**src/rtl/riscv_pkg.sv**
```systemverilog
// Shared types and constants for the instruction fetch slice.
package riscv_pkg;

  localparam int XLEN = 32;
  localparam int ILEN = 32;

  localparam logic [XLEN-1:0] RESET_PC_DEFAULT = 32'h0000_0000;
  localparam logic [ILEN-1:0] NOP_INSTR        = 32'h0000_0013;

  typedef enum logic [0:0] {
    FETCH = 1'b0,
    FAULT = 1'b1
  } fetch_state_t;

  typedef struct packed {
    logic [XLEN-1:0] pc;
    logic [ILEN-1:0] instr;
  } fetch_entry_t;

  // True when a fetch PC is not word aligned.
  function automatic logic pc_misaligned(input logic [XLEN-1:0] pc);
    return (pc[1:0] != 2'b00);
  endfunction

  // True when a fetch PC lies inside the instruction memory.
  function automatic logic pc_in_range(input logic [XLEN-1:0] pc,
                                       input logic [XLEN-1:0] limit);
    return (pc < limit);
  endfunction

endpackage

```
**src/rtl/fetch_queue.sv**
```systemverilog
// Two-entry FIFO of fetched {pc, instr} pairs with flush.
module fetch_queue
  import riscv_pkg::*;
(
  input  logic         clk,
  input  logic         rst,
  input  logic         push,
  input  logic         pop,
  input  logic         flush,
  input  fetch_entry_t push_entry,
  output fetch_entry_t head_entry,
  output logic         full,
  output logic         empty
);

  fetch_entry_t slot_r [2];
  logic         rd_ptr_r;
  logic         wr_ptr_r;
  logic [1:0]   count_r;

  // Pointer and occupancy bookkeeping; flush discards everything.
  always_ff @(posedge clk) begin
    if (rst || flush) begin
      rd_ptr_r <= 1'b0;
      wr_ptr_r <= 1'b0;
      count_r  <= 2'd0;
    end else begin
      if (push) begin
        wr_ptr_r <= ~wr_ptr_r;
      end
      if (pop) begin
        rd_ptr_r <= ~rd_ptr_r;
      end
      case ({push, pop})
        2'b10:   count_r <= count_r + 2'd1;
        2'b01:   count_r <= count_r - 2'd1;
        default: count_r <= count_r;
      endcase
    end
  end

  // Entry storage; contents are don't-care until counted as valid.
  always_ff @(posedge clk) begin
    if (push && !flush && !rst) begin
      slot_r[wr_ptr_r] <= push_entry;
    end
  end

  assign head_entry = slot_r[rd_ptr_r];
  assign full       = (count_r == 2'd2);
  assign empty      = (count_r == 2'd0);

  fetch_queue_checker u_checker (
    .clk   (clk),
    .rst   (rst),
    .push  (push),
    .pop   (pop),
    .flush (flush),
    .count (count_r)
  );

endmodule

```
**src/rtl/fetch_queue_checker.sv**
```systemverilog
// Structural invariants of the two-entry fetch queue.
module fetch_queue_checker (
  input logic       clk,
  input logic       rst,
  input logic       push,
  input logic       pop,
  input logic       flush,
  input logic [1:0] count
);

  // Occupancy can never exceed the two physical slots.
  a_count_max: assert property (@(posedge clk) disable iff (rst) count <= 2'd2);

  // A pop is only legal when something is queued.
  a_no_pop_empty: assert property (@(posedge clk) disable iff (rst)
    (pop && !flush) |-> (count != 2'd0));

  // A push into a full queue must be paired with a pop.
  a_no_overflow: assert property (@(posedge clk) disable iff (rst)
    (push && !flush && count == 2'd2) |-> pop);

endmodule

```
**src/rtl/instr_fetch_unit.sv**
```systemverilog
// Instruction fetch: PC ownership, fetch queue control, redirects and sticky fault.
module instr_fetch_unit
  import riscv_pkg::*;
#(
  parameter logic [XLEN-1:0] RESET_PC  = RESET_PC_DEFAULT,
  parameter int              MEM_DEPTH = 256
) (
  input  logic            clk,
  input  logic            rst,
  output logic [XLEN-1:0] imem_addr,
  input  logic [ILEN-1:0] imem_instr,
  output logic            if_valid,
  output logic [ILEN-1:0] if_instr,
  output logic [XLEN-1:0] if_pc,
  input  logic            id_ready,
  input  logic            redirect_valid,
  input  logic [XLEN-1:0] redirect_pc,
  output logic            fetch_fault,
  output logic [XLEN-1:0] fault_pc
);

  // First byte address past the end of instruction memory.
  localparam logic [XLEN-1:0] PC_LIMIT = XLEN'(MEM_DEPTH * 4);

  fetch_state_t    state_r, state_next_s;
  logic [XLEN-1:0] pc_r, pc_next_s;
  logic            fault_r, fault_next_s;
  logic [XLEN-1:0] fault_pc_r, fault_pc_next_s;

  logic            push_s;
  logic            flush_s;
  logic            pop_s;
  logic            q_full_s;
  logic            q_empty_s;
  logic            pc_ok_s;
  logic            redirect_bad_s;
  fetch_entry_t    push_entry_s;
  fetch_entry_t    head_entry_s;

  assign pc_ok_s        = !pc_misaligned(pc_r) && pc_in_range(pc_r, PC_LIMIT);
  assign redirect_bad_s = pc_misaligned(redirect_pc) || !pc_in_range(redirect_pc, PC_LIMIT);

  // Nothing is presented to decode once faulted.
  assign if_valid = (state_r == FETCH) && !q_empty_s;
  assign pop_s    = if_valid && id_ready;

  assign push_entry_s = '{pc: pc_r, instr: imem_instr};

  // State, PC and fault capture registers; reset overrides everything.
  always_ff @(posedge clk) begin
    if (rst) begin
      state_r    <= FETCH;
      pc_r       <= RESET_PC;
      fault_r    <= 1'b0;
      fault_pc_r <= 32'h0000_0000;
    end else begin
      state_r    <= state_next_s;
      pc_r       <= pc_next_s;
      fault_r    <= fault_next_s;
      fault_pc_r <= fault_pc_next_s;
    end
  end

  // Next-state, PC update and queue push/flush decisions.
  always_comb begin
    state_next_s    = state_r;
    pc_next_s       = pc_r;
    fault_next_s    = fault_r;
    fault_pc_next_s = fault_pc_r;
    push_s          = 1'b0;
    flush_s         = 1'b0;
    case (state_r)
      FETCH: begin
        if (redirect_valid) begin
          // Redirect kills everything queued; a same-cycle pop is harmless.
          flush_s = 1'b1;
          if (redirect_bad_s) begin
            state_next_s    = FAULT;
            fault_next_s    = 1'b1;
            fault_pc_next_s = redirect_pc;
          end else begin
            pc_next_s = redirect_pc;
          end
        end else if (!pc_ok_s) begin
          // Sequential fetch ran off the end of memory.
          flush_s         = 1'b1;
          state_next_s    = FAULT;
          fault_next_s    = 1'b1;
          fault_pc_next_s = pc_r;
        end else if (!q_full_s || pop_s) begin
          push_s    = 1'b1;
          pc_next_s = pc_r + 32'd4;
        end else begin
          push_s = 1'b0;
        end
      end
      FAULT: begin
        state_next_s = FAULT;
      end
      default: begin
        state_next_s = FAULT;
        fault_next_s = 1'b1;
        flush_s      = 1'b1;
      end
    endcase
  end

  fetch_queue u_queue (
    .clk        (clk),
    .rst        (rst),
    .push       (push_s),
    .pop        (pop_s),
    .flush      (flush_s),
    .push_entry (push_entry_s),
    .head_entry (head_entry_s),
    .full       (q_full_s),
    .empty      (q_empty_s)
  );

  assign imem_addr   = pc_r;
  assign if_instr    = head_entry_s.instr;
  assign if_pc       = head_entry_s.pc;
  assign fetch_fault = fault_r;
  assign fault_pc    = fault_pc_r;

endmodule
```
**config.mk**
```make
export PLATFORM = ihp-sg13g2
export DESIGN_NAME = instr_fetch_unit
export DESIGN_NICKNAME = d
export VERILOG_FILES = /design/src/rtl/riscv_pkg.sv /design/src/rtl/fetch_queue.sv /design/src/rtl/fetch_queue_checker.sv /design/src/rtl/instr_fetch_unit.sv
export SDC_FILE = /design/constraint.sdc
export NUM_CORES = 1
export LEC_CHECK = 0
export ABC_AREA = 1
export ABC_CLOCK_PERIOD_IN_PS = 3700
export BUFFER_PORTS_ARGS = -buffer_cell sg13g2_buf_2
export CAP_MARGIN = 30
export CORE_MARGIN = 18
export CORE_UTILIZATION = 25
export CTS_CLUSTER_DIAMETER = 30
export DETAILED_ROUTE_END_ITERATION = 10
export SYNTH_ARGS = -nofsm -noshare
export SYNTH_HDL_FRONTEND = slang
export SYNTH_HIERARCHICAL = 1
export SYNTH_SLANG_ARGS = --single-unit
```
**constraint.sdc**
```tcl
create_clock -name clk -period 3.7 [get_ports clk]
set_input_delay 0.74 -clock clk [delete_from_list [all_inputs] [get_ports clk]]
set_output_delay 0.74 -clock clk [all_outputs]
set_load 0.02 [all_outputs]
```
Word-level counts from Yosys, hierarchy flattened
Memories as Yosys holds them, arrays and structs flattened. A register that Yosys moved wholly into a read port is not among the register bits.
Cells that the tools add are included.
Storage, ports and cells
  bits in registers: 70
  latch bits: 0
  RAM bits: 128
  ROM bits: 0
  output and inout port bits: 130
  word-level logic and storage cells: 69
  memories kept: 1
Cells by class
  $add $sub $neg: 3
  multiply operators: 0
  divide/modulo/power cells: 0
  order comparisons: 2
  equality and inequality tests: 6
  shift-type cells: 0
  mux-type cells: 25
  bitwise gates (word level): 3
  reduce and logical (&&, ||, !) cells: 22
Memory list
  u_queue.slot_r: depth 2, width 64, read ports 1, clocked after Yosys merged registers in 1, write ports 1, RTL line fetch_queue.sv:16  | fetch_entry_t slot_r [2];
Operators with widths (count)
  $mux W32: 7
  $lt A32 B11 Y1 const B: 2
  $add A32 B3 Y32 const B: 1
  $mux W1: 16
  $reduce_bool A2 Y1: 5
  $logic_not A1 Y1: 6
  $logic_and A1 B1 Y1: 5
  $eq A2 B2 Y1 const B: 2
  $ne A2 B2 Y1 const B: 2
  $pmux W2 S2: 1
  $reduce_and A4 Y1: 1
  $logic_or A1 B1 Y1: 3
  $not A1 Y1: 3
  $reduce_and A3 Y1: 1
  $add A2 B1 Y2 const B: 1
  $eq A2 B1 Y1 const B: 1
  $logic_not A2 Y1: 1
  $ne A2 B1 Y1 const B: 1
  $pmux W1 S2: 1
  $sub A2 B1 Y2 const B: 1

Depth between registers and ports, before layout
  depth after elaboration: 13
  depth in mapped cells: 15
  gate-level depth less buffers: 13

Modules after synthesis
Netlist, hierarchy kept.
Modules (own cells, without submodules)
  fetch_queue: times used 1, cells an instance 580, area an instance 11233.0 µm², seq. area each 6515.5 µm²
  instr_fetch_unit: times used 1, cells an instance 498, area an instance 6845.7 µm², seq. area each 3233.3 µm²

Least setup slack after synthesis
OpenSTA, ideal clock, no wires.
  kind: input -> register
  from: input redirect_valid
  to: memory u_queue/slot_r[0][34] in the netlist's numbering
  data arrival time: 1.731 ns
  data required time: 3.578 ns
  path slack: 1.847 ns
  cell stages on the path: 12
  path buffers: 6
  cells stage by stage: buf_8 -> inv_1 -> a21oi_1 -> buf_2 -> buf_2 -> nor2_2 -> nand3b_1 -> buf_4 -> buf_16 -> buf_8 -> nand2_1 -> o21ai_1
Between the ends
  word-level cells in the longest chain between the ends: 7
  elaborated cells on any way between the ends: 9
  classes of those cells: mux: 6; reduce/logical: 3
RTL lines
  from (decl): RTL line instr_fetch_unit.sv:16  | input logic redirect_valid,
  $mux W1: RTL line instr_fetch_unit.sv:74  | if (redirect_valid) begin
  $mux W1: RTL line instr_fetch_unit.sv:72  | case (state_r)
  net flush_s: RTL line instr_fetch_unit.sv:31  | logic flush_s;
  $logic_not A1 Y1: RTL line fetch_queue.sv:44  | if (push && !flush && !rst) begin
  $logic_and A1 B1 Y1 (2 in series): RTL line fetch_queue.sv:44
  $mux W1: RTL line fetch_queue.sv:44
  $mux W1 (implied by the code): RTL line fetch_queue.sv:45  | slot_r[wr_ptr_r] <= push_entry;
  to (decl): RTL line fetch_queue.sv:16
The timed path passes the listed nets, and every way through them passes these cells.

Worst setup path after layout
  from: register pc_r[29] (netlist: imem_addr[29])
  to: memory u_queue/slot_r[0][11] in the netlist's numbering
Between the ends
  word-level cells in the longest chain between the ends: 10
  elaborated cells on any way between the ends: 13
  classes of those cells: order compare: 1; mux: 8; reduce/logical: 4
RTL lines
  from (decl): RTL line instr_fetch_unit.sv:26  | logic [XLEN-1:0] pc_r, pc_next_s;
  from (signal assigned): RTL line instr_fetch_unit.sv:58  | pc_r <= pc_next_s;
  $lt A32 B11 Y1 (*): RTL line riscv_pkg.sv:28  | return (pc < limit);
  $logic_and A1 B1 Y1 (*): RTL line instr_fetch_unit.sv:40  | assign pc_ok_s = !pc_misaligned(pc_r) && pc_in_range(pc_r, PC_LIMIT);
  $mux W1: RTL line instr_fetch_unit.sv:84  | end else if (!pc_ok_s) begin
  $mux W1: RTL line instr_fetch_unit.sv:74
  $mux W1: RTL line instr_fetch_unit.sv:72
  $logic_not A1 Y1: RTL line fetch_queue.sv:44
  $logic_and A1 B1 Y1 (*) (2 in series): RTL line fetch_queue.sv:44
  $mux W1 (*): RTL line fetch_queue.sv:44
  $mux W1 (implied by the code) (*): RTL line fetch_queue.sv:45
Every way passes the cells marked *; elsewhere a longest branch is shown, timed or not.

==> flow_metrics.py <==
metrics = {
    "synth": {
        "ys_seq_area_share_pct": 53.9,
        "synth_warnings": 4,
        "ys_ff_latch": 199,
        "synth_cell_types": 29,
        "avgSynthCellArea_sq_um": 16.8,
        "synth_cells": 1078,
        "syn_area_sq_um": 18100,
    },
    "worst_setup_path": {
        "r2r_start": "imem_addr[29]",
        "critPathLaunchType": "flip-flop",
        "crit_required_ns": 3.95,
        "path_class": "flip-flop to flip-flop",
        "reg2reg_to": "u_queue/slot_r[0][11]",
        "ff2ff_setup_slack_ns": 1.38,
        "arrival_ns": 2.56,
        "path_max_fanout": 8,
        "reg2reg_depth": 12,
        "endpoint_kind": "flip-flop",
    },
    "power": {
        "leakage_nw": 3140,
        "total_power_w": 0.00607,
        "power.density_nw_per_um2": 272,
        "peakVddDrop_v": 0.00451,
    },
    "final_layout": {
        "drive_above_1_share_pct": 16.7,
        "syn2layout_area_growth_pct": 23.5,
        "antenna_cells": 0,
        "final_cell_area_sq_um": 22300,
        "final_util_pct": 31.4,
        "final_nets": 1620,
    },
    "global_route": {
        "antenna_found_initial": 0,
        "grt_usage_pct": 5.79,
        "grt_pass1_wl_um": 61700,
        "grt_max_degree": 17,
        "grt_util_metal4_pct": 0.137,
        "use_metal3_pct": 9.94,
        "grt_pass1_vias": 8743,
        "overflow": 0,
        "grt_util_metal2_pct": 13.4,
        "grt-busiest-layer": "Metal2",
    },
    "timing": {
        "setup_violations": 0,
        "finalCritPeriodShare_pct": 62.6,
        "fmax_ghz": 0.432,
        "tightest_slew_ns": 0.327,
        "relSlewSlack_pct": 87.0,
        "finalHoldViolations": 0,
        "finClkSkew_ns": 0.00944,
        "drv_slew": 0,
        "rsz0062_at_grt": "false",
        "final.setup.tns_ns": 0,
        "period_needed_ns": 2.32,
        "drv_fanout": 1,
    },
    "route": {
        "first_iter_violations": 361,
        "vias": 8195,
        "drtPass1Iterations": 4,
        "drt-wirelength-per-cell_um": 26.3,
        "vias_per_cell": 5.26,
        "detail-route-antenna-nets": 0,
        "wl_um": 41000,
        "route.detailed.drc": 0,
    },
    "min_path": {
        "min_to": "u_queue/slot_r[0][48]",
        "holdCritStartpoint": "u_queue/slot_r[0][48]",
        "hold_class": "flip-flop to flip-flop",
        "hold-path-cell-count": 2,
    },
    "job": {
        "drv_cap": 0,
    },
    "clocking": {
        "clk_path_buf_depth": 3,
        "cts_resized": 0,
        "clk_latency_ns": 0.38,
        "cts_sinks": 199,
        "cts_tree": "built",
        "root_buffer": "buf_8",
        "clkTransAtPathRegs_ns": 0.03,
        "cts_buffers": 49,
        "cts_setup_buffers": 0,
        "htree_levels": 5,
        "hold_buffers": 0,
    },
    "placement": {
        "hpwl_um": 33200,
        "dpl-instance-area_sq_um": 20800,
        "port-buffer-count": 197,
        "place_congestion": 0.513,
    },
    "die": {
        "nWellTaps": 0,
        "start_util_pct": 25.5,
        "die_h_um": 305,
        "coreArea_sq_um": 71000,
        "dieArea_sq_um": 93000,
        "boundaryPins": 198,
        "rows": 70,
        "die_width_um": 305,
    },
    "outcome": {
        "status": "finished with violations",
        "failed_checks": "fanout limit",
    },
}
-- power breakdown --
part	switching (W)	internal (W)
Combinational	0.000399	0.000292
Sequential	0.000102	0.00329
Clock	0.000691	0.00129
Total	0.00119	0.00487
-- worst max path at each step --
| stage | end | startpoint | cells after the start | slack [ns] |
|---|---|---|---|---|
| after floorplan | u_queue/slot_r[0][34] | redirect_valid | 12 | 1.85 |
| final | u_queue/slot_r[0][11] | imem_addr[29] | 12 | 1.38 |
| after detailed placement | u_queue/slot_r[0][58] | id_ready | 10 | 1.11 |
| after CTS | u_queue/slot_r[0][58] | imem_addr[16] | 12 | 1.33 |
| after global placement | u_queue/slot_r[0][50] | id_ready | 10 | 1.18 |
| after global routing | u_queue/slot_r[0][58] | imem_addr[28] | 12 | 1.11 |
-- worst max-delay path: stages, from the launching register on --
cell and delay (ns):
dfrbpq_1 0.24, nor2_1 0.08, nand2_1 0.07, nor2_1 0.07
nand2_1 0.16, nor2b_2 0.14, a21oi_1 0.25, nor2_2 0.18
nand3b_1 0.33, buf_1 0.22, buf_1 0.17, buf_1 0.17
o21ai_1 0.11
-- cells in the final DEF (no fill, tap or decap), drive strengths merged --
master	instances
nand3	16
inv	119
xor2	1
o21ai	139
a21oi	67
xnor2	4
nand3b	3
mux2	64
nand2b	1
nand4	32
tiehi	199
nor2b	11
and3	9
buf	347
nor2	104
nand2	223
and2	1
dfrbpq	199
nor3	18
-- cell type report --
class	count	area, sq um
clock buffers	49	1500
clock inverters	7	38.1
multi-input cells	693	6460
inverters	112	611
fillers	4735	48700
tie cells	199	1440
repair buffers	298	2520
flip-flops and latches	199	9750
-- metrics by stage --
step / cells / hold slack (ns) / setup WS, ns
floorplan: 1275 / 0.266 / 1.85
global placement: 1501 / 0.277 / 1.18
detailed placement: 1501 / 0.280 / 1.11
CTS: 1557 / 0.290 / 1.33
global route: 1557 / 0.295 / 1.11
finish: 1557 / 0.286 / 1.38
-- synthesized netlist by cell type --
library cell,instances,area share [%]
a21oi_1,66,3.3
a21oi_2,1,0.080
and2_1,1,0.050
and3_1,9,0.63
buf_1,17,0.68
buf_16,7,1.8
buf_2,18,0.90
buf_4,7,0.56
buf_8,23,3.0
dfrbpq_1,199,54
inv_1,111,3.3
inv_2,1,0.040
mux2_1,64,6.4
nand2_1,218,8.8
nand2_2,5,0.30
nand2b_1,1,0.050
nand3_1,16,0.80
nand3b_1,3,0.21
nand4_1,32,1.9
nor2_1,99,4.0
nor2_2,5,0.30
nor2b_1,10,0.50
nor2b_2,1,0.070
nor3_1,17,0.85
nor3_2,1,0.090
o21ai_1,139,7.0
tiehi,2,0.080
xnor2_1,4,0.32
xor2_1,1,0.080
-- state kept, by name, indices dropped and copies added (netlist names), named ones only --
name	cells
fault_pc	32
fetch_fault	1
imem_addr	32
state_r	1
u_queue/count_r	2
u_queue/rd_ptr_r	1
u_queue/slot_r	128
u_queue/wr_ptr_r	1
-- cells by family (layout without fill, tap and decap cells) --
| group | count (synthesis) | in the layout | share of synthesized area, % |
|---|---|---|---|
| and+or+nand+nor | 418 | 418 | 18.5 |
| AOI/OAI and AO/OA | 206 | 206 | 10.4 |
| DFF | 199 | 199 | 53.9 |
| buffers and inverters | 184 | 466 | 10.3 |
| muxes | 64 | 64 | 6.42 |
| xor gates and xnor gates | 5 | 5 | 0.401 |
| other | 2 | 199 | 0.0803 |
-- per-layer routing --
layer	vias up	share of wire, %	routed length, um
Metal2	3702	50	20500
Metal1	4396	-	-
Metal5	-	0	0
Metal3	97	47	19300
Metal4	0	3.0	1210
No activity file was read; power rests on OpenSTA's default activity.
